$ cat src/rtl/rv_lsu_pkg.sv
// Shared types and helpers for the rv_lsu load/store unit.
package rv_lsu_pkg;

    typedef enum logic [1:0] {
        SZ_B = 2'd0,
        SZ_H = 2'd1,
        SZ_W = 2'd2,
        SZ_D = 2'd3
    } size_e;

    typedef enum logic [1:0] {
        ST_IDLE  = 2'd0,
        ST_BEAT0 = 2'd1,
        ST_BEAT1 = 2'd2,
        ST_RESP  = 2'd3
    } state_e;

    localparam int unsigned TIMEOUT_DEF = 255;
    localparam int unsigned STRB_W      = 16;

    // Byte-enable mask across two beats: len = 1 << size lanes starting at ofs.
    function automatic logic [STRB_W-1:0] strb_full(input logic [1:0] size, input logic [2:0] ofs);
        logic [3:0] len;
        len = 4'(1) << size;
        return STRB_W'((STRB_W'(1) << len) - STRB_W'(1)) << ofs;
    endfunction

endpackage

$ cat src/rtl/rv_lsu_align.sv
// Combinational lane steering for rv_lsu: store shift/strobes and load assemble/extend.
module rv_lsu_align
    import rv_lsu_pkg::*;
#(
    parameter int unsigned XLEN = 32,
    localparam int unsigned NB = XLEN / 8,
    localparam int unsigned OFS_W = $clog2(NB)
) (
    input  logic [1:0]       size,
    input  logic [OFS_W-1:0] ofs,
    input  logic             sign_ext,
    input  logic [XLEN-1:0]  wdata,
    input  logic [XLEN-1:0]  rdata_lo,
    input  logic [XLEN-1:0]  rdata_hi,
    output logic [XLEN-1:0]  wdata_lo_c,
    output logic [XLEN-1:0]  wdata_hi_c,
    output logic [NB-1:0]    strb_lo_c,
    output logic [NB-1:0]    strb_hi_c,
    output logic [XLEN-1:0]  rdata_c,
    output logic             illegal_c,
    output logic             misaligned_c,
    output logic             split_c
);

    localparam int unsigned DW = 2 * XLEN;
    localparam int unsigned SW = 2 * NB;

    logic [3:0]      len;
    logic [SW-1:0]   strb_w;
    logic [DW-1:0]   wdata_w;
    logic [XLEN-1:0] raw;

    assign len          = 4'(1) << size;
    assign illegal_c    = (XLEN == 32) && (size == SZ_D);
    assign misaligned_c = (4'(ofs) & (len - 4'd1)) != 4'd0;
    assign split_c      = (5'(ofs) + 5'(len)) > 5'(NB);

    assign strb_w                   = SW'(strb_full(size, 3'(ofs)));
    assign {strb_hi_c, strb_lo_c}   = strb_w;
    assign wdata_w                  = DW'(wdata) << {ofs, 3'b000};
    assign {wdata_hi_c, wdata_lo_c} = wdata_w;

    // Bytes of a word-crossing read come from both beats; the high beat sits above.
    assign raw = XLEN'({rdata_hi, rdata_lo} >> {ofs, 3'b000});

    always_comb begin
        rdata_c = raw;
        case (size)
            SZ_B:    rdata_c = sign_ext ? XLEN'($signed(raw[7:0]))  : XLEN'(raw[7:0]);
            SZ_H:    rdata_c = sign_ext ? XLEN'($signed(raw[15:0])) : XLEN'(raw[15:0]);
            SZ_W:    rdata_c = sign_ext ? XLEN'($signed(raw[31:0])) : XLEN'(raw[31:0]);
            default: rdata_c = raw;
        endcase
    end

endmodule

$ cat src/rtl/rv_lsu.sv
// Load/store unit: core request/response to a beat-based memory bus with timeout.
// Define RV_LSU_MISALIGN_SPLIT_EN to run word-crossing accesses as two beats.
module rv_lsu
    import rv_lsu_pkg::*;
#(
    parameter int unsigned XLEN    = 32,
    parameter int unsigned ADDR_W  = 32,
    parameter int unsigned TIMEOUT = TIMEOUT_DEF
) (
    input  logic              clk,
    input  logic              rst,
    input  logic              req_valid,
    output logic              req_ready,
    input  logic              req_write,
    input  logic [1:0]        req_size,
    input  logic              req_signed,
    input  logic [ADDR_W-1:0] req_addr,
    input  logic [XLEN-1:0]   req_wdata,
    output logic              resp_valid,
    output logic [XLEN-1:0]   resp_rdata,
    output logic              resp_err,
    output logic              mem_read,
    output logic              mem_write,
    output logic [ADDR_W-1:0] mem_addr,
    output logic [XLEN-1:0]   mem_wdata,
    output logic [XLEN/8-1:0] mem_wstrb,
    output logic              mem_addr_ready,
    input  logic              mem_data_ready,
    input  logic [XLEN-1:0]   mem_rdata
);

    localparam int unsigned NB    = XLEN / 8;
    localparam int unsigned OFS_W = $clog2(NB);
    localparam int unsigned CNT_W = (TIMEOUT > 0) ? $clog2(TIMEOUT + 1) : 1;

`ifdef RV_LSU_MISALIGN_SPLIT_EN
    localparam bit SPLIT_EN = 1'b1;
`else
    localparam bit SPLIT_EN = 1'b0;
`endif

    state_e            state_q, state_d;
    logic              write_q, signed_q, split_q, err_q, err_d;
    logic [1:0]        size_q;
    logic [ADDR_W-1:0] addr_q;
    logic [XLEN-1:0]   wdata_q, rdata0_q;
    logic [CNT_W-1:0]  cnt_q;

    logic              idle, accept_bad, tmo_hit, beat_d, hi_d, rsp_d;
    logic              cur_write, cur_signed;
    logic [1:0]        cur_size;
    logic [ADDR_W-1:0] cur_addr;
    logic [XLEN-1:0]   cur_wdata;
    logic [XLEN-1:0]   wdata_lo, wdata_hi, rdata_ext;
    logic [NB-1:0]     strb_lo, strb_hi;
    logic              illegal, misaligned, split;

    // In IDLE the incoming request drives the lane logic so the first beat registers directly.
    assign idle       = (state_q == ST_IDLE);
    assign cur_write  = idle ? req_write  : write_q;
    assign cur_signed = idle ? req_signed : signed_q;
    assign cur_size   = idle ? req_size   : size_q;
    assign cur_addr   = idle ? req_addr   : addr_q;
    assign cur_wdata  = idle ? req_wdata  : wdata_q;

    rv_lsu_align #(.XLEN(XLEN)) u_align (
        .size         (cur_size),
        .ofs          (cur_addr[OFS_W-1:0]),
        .sign_ext     (cur_signed),
        .wdata        (cur_wdata),
        .rdata_lo     ((state_q == ST_BEAT1) ? rdata0_q : mem_rdata),
        .rdata_hi     (mem_rdata),
        .wdata_lo_c   (wdata_lo),
        .wdata_hi_c   (wdata_hi),
        .strb_lo_c    (strb_lo),
        .strb_hi_c    (strb_hi),
        .rdata_c      (rdata_ext),
        .illegal_c    (illegal),
        .misaligned_c (misaligned),
        .split_c      (split)
    );

    assign accept_bad = illegal || (misaligned && !SPLIT_EN);
    assign tmo_hit    = (TIMEOUT != 0) && (cnt_q == CNT_W'(TIMEOUT - 1));

    always_comb begin
        state_d = state_q;
        err_d   = err_q;
        case (state_q)
            ST_IDLE: begin
                if (req_valid) begin
                    state_d = accept_bad ? ST_RESP : ST_BEAT0;
                    err_d   = accept_bad;
                end
            end
            ST_BEAT0: begin
                if (mem_data_ready) begin
                    state_d = split_q ? ST_BEAT1 : ST_RESP;
                end else if (tmo_hit) begin
                    state_d = ST_RESP;
                    err_d   = 1'b1;
                end
            end
            ST_BEAT1: begin
                if (mem_data_ready) begin
                    state_d = ST_RESP;
                end else if (tmo_hit) begin
                    state_d = ST_RESP;
                    err_d   = 1'b1;
                end
            end
            ST_RESP: state_d = ST_IDLE;
            default: state_d = ST_IDLE;
        endcase
    end

    assign beat_d = (state_d == ST_BEAT0) || (state_d == ST_BEAT1);
    assign hi_d   = (state_d == ST_BEAT1);
    assign rsp_d  = (state_d == ST_RESP);

    // Outputs are registered from the next state so they line up with the state they describe.
    always_ff @(posedge clk) begin
        if (rst) begin
            state_q        <= ST_IDLE;
            write_q        <= 1'b0;
            signed_q       <= 1'b0;
            split_q        <= 1'b0;
            err_q          <= 1'b0;
            size_q         <= 2'd0;
            addr_q         <= '0;
            wdata_q        <= '0;
            rdata0_q       <= '0;
            cnt_q          <= '0;
            req_ready      <= 1'b1;
            resp_valid     <= 1'b0;
            resp_err       <= 1'b0;
            resp_rdata     <= '0;
            mem_read       <= 1'b0;
            mem_write      <= 1'b0;
            mem_addr_ready <= 1'b0;
            mem_addr       <= '0;
            mem_wdata      <= '0;
            mem_wstrb      <= '0;
        end else begin
            state_q <= state_d;
            err_q   <= err_d;
            if (idle && req_valid) begin
                write_q  <= req_write;
                signed_q <= req_signed;
                size_q   <= req_size;
                addr_q   <= req_addr;
                wdata_q  <= req_wdata;
                split_q  <= SPLIT_EN && split;
            end
            if ((state_q == ST_BEAT0) && mem_data_ready) begin
                rdata0_q <= mem_rdata;
            end
            cnt_q <= (beat_d && (state_d == state_q)) ? cnt_q + CNT_W'(1) : CNT_W'(0);

            req_ready      <= (state_d == ST_IDLE);
            mem_addr_ready <= beat_d;
            mem_read       <= beat_d && !cur_write;
            mem_write      <= beat_d && cur_write;
            mem_addr       <= beat_d ? ({cur_addr[ADDR_W-1:OFS_W], OFS_W'(0)}
                                        + (hi_d ? ADDR_W'(NB) : ADDR_W'(0))) : ADDR_W'(0);
            mem_wstrb      <= (beat_d && cur_write) ? (hi_d ? strb_hi : strb_lo) : NB'(0);
            mem_wdata      <= (beat_d && cur_write) ? (hi_d ? wdata_hi : wdata_lo) : XLEN'(0);
            resp_valid     <= rsp_d;
            resp_err       <= rsp_d && err_d;
            resp_rdata     <= (rsp_d && !err_d && !write_q) ? rdata_ext : XLEN'(0);
        end
    end

endmodule

$ cat config.mk
export PLATFORM = asap7
export DESIGN_NAME = rv_lsu
export DESIGN_NICKNAME = d
export VERILOG_FILES = /design/src/rtl/rv_lsu_pkg.sv /design/src/rtl/rv_lsu_align.sv /design/src/rtl/rv_lsu.sv
export SDC_FILE = /design/constraint.sdc
export NUM_CORES = 1
export LEC_CHECK = 0
export BUFFER_PORTS_ARGS = -buffer_cell BUFx2_ASAP7_75t_R
export CORE_ASPECT_RATIO = 0.9
export CORE_UTILIZATION = 60
export CORNER = BC
export CTS_CLUSTER_DIAMETER = 15
export CTS_CLUSTER_SIZE = 40
export DETAILED_ROUTE_END_ITERATION = 16
export HOLD_SLACK_MARGIN = 12.0
export PLACE_DENSITY = 0.84
export SYNTH_ARGS = -nofsm -noshare
export SYNTH_HDL_FRONTEND = slang
export SYNTH_HIERARCHICAL = 1
export SYNTH_MINIMUM_KEEP_SIZE = 0
export SYNTH_SLANG_ARGS = --single-unit
$ cat constraint.sdc
# times in ps, capacitances in fF
create_clock -name clk -period 1285 [get_ports clk]
set_input_delay 321.25 -clock clk [delete_from_list [all_inputs] [get_ports clk]]
set_output_delay 321.25 -clock clk [all_outputs]
set_load 1 [all_outputs]
==> results.md, run 1 <==
- Via count of the routed design: 13.3k
- Die width: ~21 µm
- Slew Viols, Final: 0
- Sequential Power Share: between 20% and 30%
- Net total in the final layout: approximately 1.7k
- Dominant cells by area after synthesis: DFFHQNx1_ASAP7_75t_R 34%, NAND2x1_ASAP7_75t_R 9.6%, AND2x2_ASAP7_75t_R 8.9%, OA211x2_ASAP7_75t_R 8.0%, OA21x2_ASAP7_75t_R 5.8%
- GRT Util Overall: a little under an eighth
- Initial Util: 60.9%
- Clock Pin Slew Worst Setup and Hold Paths: just over 30 ps
- DRC violations left: 0
- Routed M2 length: between 1000 and 1500 µm
- Largest family of logic cells by synthesized area: simple AND/OR/NAND/NOR gates
- TritonCTS Sinks: about 220
- Flip-flop cell with the highest count after synthesis: DFFHQNx1_ASAP7_75t_R
- Clock Root Buffer: BUFx4_ASAP7_75t_R
- Vias per inst: between 7 and 8
- Max-Cap Viols: 0
- Area fraction in compound gates after synthesis: approximately 25%
- Portion of synthesized cell area occupied by the leading cell type: ~34%
- Routed length on M3: approximately 1700 µm
- Via count of the first global-routing pass: roughly 12k
- Syn Std Cell Area: approximately 190 µm²
- P_int: 0.772 mW
- Worst Tran Pin Value: around 300 ps
- Final Setup Violations: 0
- Number of clock buffers inserted by TritonCTS: 9
- Result of the run: finished, final reports clean
- Most used standard cell by instance count after synthesis: DFFHQNx1_ASAP7_75t_R
- Data arrival time at the worst-slack endpoint: roughly 680 ps
- Reported leakage power: between 100 and 150 nW
- Min-Delay Path Class: reg -> reg
- Worst skew pair latency: approximately 71 ps
- Number of standard-cell rows in the floorplan: ~60
- CTS H-tree depth: 1
- M4 Routed Length: roughly 450 µm
- Total number of yosys warnings: 33
- Net switching power of the design: 0.503 mW
- Power per cell area: around 6500 nW/µm²
- Overflow after GRT: 0
- Die Footprint: roughly 380 µm²
- Total Negative Setup Slacks: 0 ps
- Count of buffers inserted at the top-level ports: slightly above 200
- Core box area: 304 µm²
- Cell variety after synth: 40
- Worst R2R Path Depth: 7
- Cells resized by post-CTS repair: 0
- Gate count after technology mapping: approximately 1.5k
- Post-route fraction of the period consumed by the critical path: 48.0%
- Simple-gate share of the synthesized area: 30.3%
- Unrepaired setup endpoints after global routing: no
- Slowest stage cell on the critical path: INVx2_ASAP7_75t_R
- Ant diodes: 0
- Startpoint types: input port
- Buffering stage count on the worst path with inverters included: 2
- Share of synthesized area occupied by flip-flops and latches: about a third
- HPWL after DPL: around 2800 µm
- Largest net degree at the start of global routing: 108
- Final Critical Period: 617 ps
- First-pass GRT wire length: 5870 µm
- Logic depth of the worst path, buffers included: 7
- Post-CTS Hold Buffers: 0
- Sort of element at the end of the critical path: register
- DRT Wirelength: 3760 µm
- Die Height: between 15 and 20 µm
- Worst slew margin: between 5 and 6%
- Cells traversed along the worst timing path: BUFx2 > OA21x2 > INVx2 > OA211x2 > AOI211x1 > AO21x1 > AND2x4
- Family with the most delay on the worst path: compound AO/OA/AOI/OAI gates
- Count of buffers added by post-CTS timing repair for setup: 0
- Post-synthesis xor/xnor area fraction: between 1.5 and 2%
- CP required: about 1300 ps
- Clk pwr share: under 10%
- Number of flip-flops and latches in the synthesized netlist: 215
- Adder-cell area share of the yosys netlist: 0%
- Max Root-Sink Buffers: 3
- Comb pwr share: about 62%
- Clock tree skew after final layout: 8.00 ps
- Share of post-route cells with drive strength above 1: approximately 45%
- Critical path fanouts, max: 43
- TritonCTS clock tree: done
- Largest stage delay, worst path: 76 ps
- Crit path kind: in -> reg
- Worst ir drop on vdd: between 0.002 and 0.003 V
- Violation count after the first detailed-route iteration: roughly 390
- Fraction of registers with async set/reset: 0%
- Number of detailed-route iterations in the first pass: 6
- Commonest cells in the synthesized netlist: 215 x DFFHQNx1_ASAP7_75t_R, 203 x NAND2x1_ASAP7_75t_R, 189 x AND2x2_ASAP7_75t_R
- Number of routed nets with antenna violations: 0
- F_max: ~1600 MHz
- Total I/O pin count: 210
- Net Sw Frac: between 30% and 40%
- Final cell utilization of the core: about 65%
- Synth area leader: DFFHQNx1_ASAP7_75t_R
- Synth-to-Final Area Change: 6.01%
- Weighted congestion at the end of routability-driven global placement: 0.558
- Mean Syn Cell Area: 0.121 µm²
- Count of endpoints failing hold in the final timing report: 0
- Routed wire length per instance: roughly 2.1 µm
- Hold path cells: 2
-- placed cells by master, fill, tap and decap left out, types with 42 or more instances in the layout --
cell type,instances
AND2x2_ASAP7_75t_R,189
AND3x1_ASAP7_75t_R,42
AO21x1_ASAP7_75t_R,108
BUFx2_ASAP7_75t_R,207
DFFHQNx1_ASAP7_75t_R,215
INVx1_ASAP7_75t_R,128
NAND2x1_ASAP7_75t_R,200
NOR2x1_ASAP7_75t_R,67
OA211x2_ASAP7_75t_R,127
OA21x2_ASAP7_75t_R,105
-- final timing paths --
check,from,to,slack [ps]
min,cnt_q[6],cnt_q[6],47
max,req_addr[1],resp_rdata[10],668
max reg2reg,state_q[0],resp_rdata[10],669
min reg2reg,cnt_q[6],cnt_q[6],47
-- state kept, by name, summed over array words and instances (netlist names), 2 cells and up --
name	cells
wdata_q	32
resp_rdata	32
mem_wstrb	4
rdata0_q	32
mem_wdata	32
state_q	2
cnt_q	8
addr_q	32
size_q	2
mem_addr	30
-- final cells by class --
cell class                 instances  area [µm²]
clock inverter                     1       0.554
timing repair buffer             212        15.5
inverter                         132        5.85
clock buffer                       9        1.36
fill                            1639         108
tie                               10       0.437
tap                              122        3.56
multi-input combinational       1051         106
sequential                       215        62.7
-- metrics by stage --
| stage | hold WS [ps] | total power [mW] | cells | setup slack [ps] | cell area, µm² |
|---|---|---|---|---|---|
| 6_report | 46.8 | 1.27 | 1752 | 668 | 196 |
| 5_1_grt | 48.3 | 1.31 | 1752 | 640 | 196 |
| 4_1_cts | 46.7 | 1.27 | 1752 | 686 | 196 |
| 3_5_place_dp | 45.3 | 1.17 | 1742 | 614 | 195 |
| 3_3_place_gp | 45.2 | 1.16 | 1742 | 618 | 195 |
| 2_1_floorplan | 44.1 | 1.08 | 1537 | 713 | 186 |
-- cells by family after synthesis --
family / count (synthesis)
and+or+nand+nor: 609
AOI/OAI and AO/OA: 420
buffers and inverters: 261
DFF: 215
xor gates and xnor gates: 22
other: 2
-- per-layer routing --
metal | global-route usage [%] | part of all wire (%) | up-vias
M1 | - | - | 5253
M2 | 29.1 | 39 | 7013
M3 | 21.7 | 45 | 851
M4 | 2.77 | 12 | 131
M5 | 2.68 | 3.6 | 2
M6 | 0 | 0.080 | 0
M7 | 0 | 0 | -
-- power by group through the flow --
stage / Combinational [mW] / Clock (mW) / Sequential, mW
6_report: 0.790 / 0.110 / 0.375
5_1_grt: 0.821 / 0.116 / 0.377
4_1_cts: 0.782 / 0.110 / 0.375
3_5_place_dp: 0.781 / 0 / 0.385
3_3_place_gp: 0.773 / 0 / 0.385
2_1_floorplan: 0.709 / 0 / 0.375
-- worst register-to-register path, stage by stage (launching register included) --
cell and delay, ps:
DFFHQNx1_ASAP7_75t_R 101, NAND2x2_ASAP7_75t_R 131, OA21x2_ASAP7_75t_R 84, INVx2_ASAP7_75t_R 93, OA211x2_ASAP7_75t_R 77, AOI211x1_ASAP7_75t_R 75
AO21x1_ASAP7_75t_R 29, AND2x4_ASAP7_75t_R 14
No activity file was read; power rests on OpenSTA's default activity.
==> run 2: changes to the inputs <==
- ABC_AREA: not set -> 1
- CORE_UTILIZATION: 60 -> 59
- PLACE_DENSITY: 0.84 -> 0.83
- clock period: 1285 -> 640 ps (I/O delays scaled with it)
==> results.md, run 2 <==
- Result of the run: finished, final reports clean
- Commonest cells in the synthesized netlist: 229 x NOR2x1_ASAP7_75t_R, 218 x AO21x1_ASAP7_75t_R, 215 x DFFHQNx1_ASAP7_75t_R
- Die width: ~21 µm
- Via count of the routed design: 13.4k
- CP Launch Point: state_q[1]
- Clock tree skew after final layout: 7.15 ps
- Flip-flop cell with the highest count after synthesis: DFFHQNx1_ASAP7_75t_R
- Cells resized by post-CTS repair: 0
- CP required: 698 ps
- Crit path kind: reg -> reg
- Total number of yosys warnings: 33
- Total I/O pin count: 210
- Buffering stage count on the worst path with inverters included: 1
- Portion of synthesized cell area occupied by the leading cell type: around a third
- Initial Util: about three fifths
- First-pass GRT wire length: 5970 µm
- Number of clock buffers inserted by TritonCTS: 9
- Number of standard-cell rows in the floorplan: 62
- Violation count after the first detailed-route iteration: 324
- Fraction of registers with async set/reset: 0%
- Logic depth of the worst path, buffers included: 12
- Critical path fanouts, max: roughly 40
- GRT Util Overall: between 10% and 20%
- CP Capture Point: mem_addr[8]
- Post-place setup slack: 162 ps
- F_max: roughly 2300 MHz
- Clock Pin Slew Worst Setup and Hold Paths: about 29 ps
- Sort of element at the end of the critical path: register
- Post-route fraction of the period consumed by the critical path: between 60% and 70%
- Slowest stage cell on the critical path: DFFHQNx1_ASAP7_75t_R
- CTS H-tree depth: 1
- Count of buffers inserted at the top-level ports: ~210
- Launch point of the worst hold path: addr_q[18]
- Unrepaired setup endpoints after global routing: no
- Multi-input combinational cell area: approximately 110 µm²
- Data arrival time at the worst-slack endpoint: between 400 and 500 ps
- Sequential cell area in the final layout: 62.7 µm²
- R2R setup slack: 210 ps
- Slew Viols, Final: 0
- Crit Reg-Reg Startpoint: state_q[1]
- Via count of the first global-routing pass: 12.0k
- Worst R2R Path Depth: 12
- Count of buffers added by post-CTS timing repair for setup: 0
- Number of detailed-route iterations in the first pass: 4
- Die Footprint: 394 µm²
- Routed wire length per instance: 1.99 µm
- Total Power Consumption: approximately 1.7 mW
- Core box area: around 310 µm²
- Family with the most delay on the worst path: simple AND/OR/NAND/NOR gates
- Highest-count cells in the layout ignoring fill and taps: 229 x NOR2x1_ASAP7_75t_R, 216 x AO21x1_ASAP7_75t_R, 215 x DFFHQNx1_ASAP7_75t_R
- Min-Delay Path Class: reg -> reg
- Worst Tran Pin Value: around 270 ps
- Share of post-route cells with drive strength above 1: around a third
- Most common cell after layout, fill and taps aside: NOR2x1_ASAP7_75t_R
- Gate count after technology mapping: 1,647
- TritonCTS clock tree: done
- Power per cell area: 8630 nW/µm²
- Critical Path Most Common Cell: NOR2x1_ASAP7_75t_R
- Post-route cell area: about 200 µm²
- TritonCTS Sinks: 215
- Max-Cap Viols: 0
- Synth area leader: DFFHQNx1_ASAP7_75t_R
- Total Negative Setup Slacks: 0 ps
- Largest net degree at the start of global routing: 103
- Most used standard cell by instance count after synthesis: NOR2x1_ASAP7_75t_R
- Number of routed nets with antenna violations: 0
- Reported leakage power: 119 nW
- Ant diodes: 0
- Vias per inst: between 7 and 8
- Worst slew margin: between 15 and 20%
- Share of synthesized area occupied by flip-flops and latches: 33.3%
- Mean Syn Cell Area: between 0.1 and 0.15 µm²
- Startpoint types: register
- Dominant cells by area after synthesis: DFFHQNx1_ASAP7_75t_R 33%, NOR2x1_ASAP7_75t_R 11%, AO21x1_ASAP7_75t_R 10%, NAND2x1_ASAP7_75t_R 7.8%, AND2x2_ASAP7_75t_R 6.3%
- Weighted congestion at the end of routability-driven global placement: 0.572
- Syn Std Cell Area: 188 µm²
- Synth-to-Final Area Change: 6.61%
- DRC violations left: 0
- DRT Wirelength: around 3800 µm
- End of the worst register-to-register path: mem_addr[8]
- Number of flip-flops and latches in the synthesized netlist: between 200 and 250
- Worst ir drop on vdd: a little over 0.003 V
- Post-CTS Hold Buffers: 0
- Net total in the final layout: around 1.9k
- Final Critical Period: between 400 and 500 ps
- Count of fill cells added during filler insertion: approximately 1.8k
- Post-Place Cell Area: slightly below 200 µm²
- Max Root-Sink Buffers: 3
- Largest stage delay, worst path: ~55 ps
- Die Height: around 19 µm
- HPWL after DPL: 2860 µm
- Cells traversed along the worst timing path: AND2x4 > NOR2x1 > AO21x2 > NOR2x1 > NOR2x1 > OAI21x1 > AND2x4 > NOR2x1 > NOR2x2 > INVx4 > AOI21x1 > OA21x2
- Final Setup Violations: 0
- Clock Root Buffer: BUFx4_ASAP7_75t_R
- Worst skew pair latency: approximately 68 ps
- Count of endpoints failing hold in the final timing report: 0
- Overflow after GRT: 0
- Cell variety after synth: 34
- Minimum setup slack in the final design: about 210 ps
## run 2: changes by cell type after synthesis, moves of 26 or more
cell                 change
OAI21x1_ASAP7_75t_R     +34
AO21x1_ASAP7_75t_R     +110
NAND2x1_ASAP7_75t_R     -35
NOR2x1_ASAP7_75t_R     +162
AND2x4_ASAP7_75t_R      -26
OA211x2_ASAP7_75t_R     -29
INVx1_ASAP7_75t_R       +70
AND2x2_ASAP7_75t_R      -54
OA21x2_ASAP7_75t_R      -55
## run 2: logic make-up after synthesis
family,Yosys count,share of synthesized area (%)
other,2,0.0465
DFF,215,33.3
buffers and inverters,330,10.2
and+or+nand+nor,647,31.9
AOI/OAI and AO/OA,447,24.0
xor gates and xnor gates,6,0.527
## run 2: final cells by class
| cell class | instances | area share (%) |
|---|---|---|
| sequential | 215 | 31.3 |
| tap | 124 | 1.80 |
| timing repair buffer | 219 | 8.08 |
| multi-input combinational | 1100 | 53.0 |
| inverter | 206 | 4.60 |
| clock inverter | 2 | 0.364 |
| tie | 10 | 0.218 |
| clock buffer | 9 | 0.676 |
## run 2: worst reg2reg max path, stage by stage (launching register included)
cell and delay [ps]:
DFFHQNx1_ASAP7_75t_R 55, AND2x4_ASAP7_75t_R 32, NOR2x1_ASAP7_75t_R 37, AO21x2_ASAP7_75t_R 55, NOR2x1_ASAP7_75t_R 54, NOR2x1_ASAP7_75t_R 20, OAI21x1_ASAP7_75t_R 17, AND2x4_ASAP7_75t_R 20
NOR2x1_ASAP7_75t_R 15, NOR2x2_ASAP7_75t_R 46, INVx4_ASAP7_75t_R 36, AOI21x1_ASAP7_75t_R 17, OA21x2_ASAP7_75t_R 17
## run 2: per-stage QoR
stage	std cells	hold WS, ps	utilization [%]
global route	1885	51.3	63.7
detailed placement	1874	47.4	63.1
finish	1885	48.4	63.7
CTS	1885	48.4	63.7
floorplan	1655	45.8	-
global placement	1874	46.8	63.1
## run 2: power by group
part	total, mW	internal (mW)	switching, mW	leakage [nW]
Sequential	0.647	0.608	0.0388	35.1
Combinational	0.866	0.380	0.486	82.7
Clock	0.218	0.0609	0.157	1.47
## run 2: worst min path at each step
| stage | cells after the start | slack (ps) | end |
|---|---|---|---|
| floorplan | 2 | 46 | addr_q[18] |
| global placement | 2 | 47 | addr_q[18] |
| detailed placement | 2 | 47 | addr_q[18] |
| CTS | 2 | 48 | addr_q[18] |
| global route | 2 | 51 | write_q |
| finish | 2 | 48 | addr_q[18] |
## run 2: layer usage
layer | global-route usage [%] | wire (µm) | share of wire [%] | vias to the layer above
M1 | - | - | - | 5472
M2 | 29.3 | 1510 | 40 | 6971
M3 | 21.2 | 1710 | 45 | 824
M4 | 2.57 | 422 | 11 | 121
M5 | 2.16 | 115 | 3.1 | 0
M6 | 0 | 0 | 0 | 0
M7 | 0 | 0 | 0 | -
==> run 3: changes to the inputs <==
- ABC_AREA: 1 -> 0
- clock period: 640 -> 440 ps (I/O delays scaled with it)
==> results.md, run 3 (same netlist as run 1, synthesis figures left out) <==
- TritonCTS clock tree: done
- Count of buffers inserted at the top-level ports: 207
- Cells resized by post-CTS repair: 0
- Total I/O pin count: 210
- DRC violations left: 0
- Data arrival time at the worst-slack endpoint: a little over 400 ps
- Worst R2R Path Depth: 11
- Clock Pin Slew Worst Setup and Hold Paths: around 35 ps
- DRT Wirelength: between 3000 and 4000 µm
- Most common cell after layout, fill and taps aside: DFFHQNx1_ASAP7_75t_R
- Overflow after GRT: 0
- Startpoint types: register
- Power per cell area: approximately 19,000 nW/µm²
- Slew Viols, Final: between 70 and 80
- Worst skew pair latency: about 73 ps
- Critical Path Most Common Cell: AO21x1_ASAP7_75t_R
- Clock tree skew after final layout: approximately 10 ps
- Critical path fanouts, max: 42
- Post-route fraction of the period consumed by the critical path: just under 80%
- Post-route cell area: about 200 µm²
- Reported leakage power: approximately 130 nW
- R2R setup slack: approximately 93 ps
- Die Footprint: between 300 and 400 µm²
- F_max: 2880 MHz
- Post-Place Cell Area: between 150 and 200 µm²
- Sequential cell area in the final layout: between 60 and 70 µm²
- Post-place setup slack: between 50 and 60 ps
- Final Critical Period: between 300 and 400 ps
- Count of fill cells added during filler insertion: 1,645
- Highest-count cells in the layout ignoring fill and taps: 215 x DFFHQNx1_ASAP7_75t_R, 207 x BUFx2_ASAP7_75t_R, 200 x NAND2x1_ASAP7_75t_R
- Count of buffers added by post-CTS timing repair for setup: 0
- Worst Tran Pin Value: around 360 ps
- M4 Routed Length: 393 µm
- Routed wire length per instance: between 2 and 2.5 µm
- Unrepaired setup endpoints after global routing: no
- End of the worst register-to-register path: resp_rdata[18]
- CTS H-tree depth: 1
- Share of post-route cells with drive strength above 1: 45.5%
- Die width: a little over 20 µm
- Vias per inst: roughly 7.5
- Slowest stage cell on the critical path: DFFHQNx1_ASAP7_75t_R
- Max-Cap Viols: 0
- HPWL after DPL: 2810 µm
- Ant diodes: 0
- Cells traversed along the worst timing path: BUFx3 > INVx1 > NAND2x2 > BUFx6f > NOR2x1 > AO21x1 > AND2x2 > AO21x1 > OA211x2 > OR3x1 > AND2x4
- Weighted congestion at the end of routability-driven global placement: 0.587
- Worst slew margin: -13.9%
- Crit path kind: reg -> reg
- End of the worst hold path: cnt_q[6]
- Family with the most delay on the worst path: simple AND/OR/NAND/NOR gates
- Number of detailed-route iterations in the first pass: 4
- Core box area: 307 µm²
- Final cell utilization of the core: 64.4%
- Minimum setup slack in the final design: around 93 ps
- Buffering stage count on the worst path with inverters included: 3
- Violation count after the first detailed-route iteration: about 400
- Smallest hold slack: ~48 ps
- Number of standard-cell rows in the floorplan: 61
- CP required: roughly 500 ps
- Launch point of the worst hold path: cnt_q[6]
- First-pass GRT wire length: approximately 5900 µm
- Sort of element at the end of the critical path: register
- Synth-to-Final Area Change: 6.64%
- Post-CTS Hold Buffers: 0
- Max Root-Sink Buffers: 3
- Largest stage delay, worst path: approximately 49 ps
- Min-Delay Path Class: reg -> reg
- Number of routed nets with antenna violations: 0
- Via count of the routed design: around 13k
- Total Negative Setup Slacks: 0 ps
- Die Height: around 19 µm
- Multi-input combinational cell area: 106 µm²
- Largest net degree at the start of global routing: between 100 and 150
- Hold path cells: 2
- Clock Root Buffer: BUFx4_ASAP7_75t_R
- Number of clock buffers inserted by TritonCTS: 9
- TritonCTS Sinks: around 220
- Result of the run: complete, but fails checks
- Routed M2 length: about 1500 µm
- Violated checks: max-slew violations
- Count of endpoints failing hold in the final timing report: 0
- Via count of the first global-routing pass: roughly 12k
- Crit Reg-Reg Startpoint: state_q[1]
- Net total in the final layout: 1,745
- Final Setup Violations: 0
- Worst ir drop on vdd: between 0.01 and 0.015 V
- Routed length on M3: approximately 1700 µm
- GRT Util Overall: between 10% and 20%
- Initial Util: approximately 60%
[run 3: worst max path at each step]
stage                startpoint              to  slack (ps)  cells after the start
floorplan            state_q[0]   mem_wdata[10]           8                     19
global placement    req_size[1]    mem_wstrb[1]          56                     10
detailed placement  req_size[1]   mem_wdata[30]          54                     10
CTS                  state_q[1]  resp_rdata[27]          93                     11
global route         state_q[1]  resp_rdata[18]          82                     11
finish               state_q[1]  resp_rdata[18]          93                     11
[run 3: layout make-up]
| class | count | area share, % |
|---|---|---|
| Multi-Input combinational cell | 1051 | 53.9 |
| Timing Repair Buffer | 222 | 8.45 |
| Sequential cell | 215 | 31.7 |
| Tie cell | 10 | 0.221 |
| Clock buffer | 9 | 0.686 |
| Clock inverter | 1 | 0.280 |
| Inverter | 132 | 2.96 |
| Tap cell | 122 | 1.80 |
[run 3: report_power, final]
| group | internal, mW | total [mW] | switching, mW | leakage (nW) |
|---|---|---|---|---|
| logic | 1.17 | 2.32 | 1.15 | 92.6 |
| clock network | 0.0889 | 0.320 | 0.231 | 1.48 |
| registers | 0.981 | 1.08 | 0.0939 | 35.1 |
[run 3: routing by layer]
| layer | part of all wire (%) | GRT usage, % | up-vias |
|---|---|---|---|
| M7 | 0 | 0 | - |
| M6 | 0 | 0 | 0 |
| M5 | 4.0 | 3.01 | 2 |
| M4 | 10 | 2.64 | 139 |
| M3 | 46 | 21.7 | 785 |
| M2 | 40 | 28.1 | 7097 |
| M1 | - | - | 5273 |
[run 3: worst min-delay path: stages, from the launching register on]
cell,delay (ps)
DFFHQNx1_ASAP7_75t_R,43
NAND2x1_ASAP7_75t_R,7
AND3x1_ASAP7_75t_R,12
[run 3: through the flow]
stage,power [mW],instances
detailed placement,3.38,1752
CTS,3.68,1762
global route,3.83,1762
floorplan,3.17,1537
finish,3.72,1762
global placement,3.36,1752
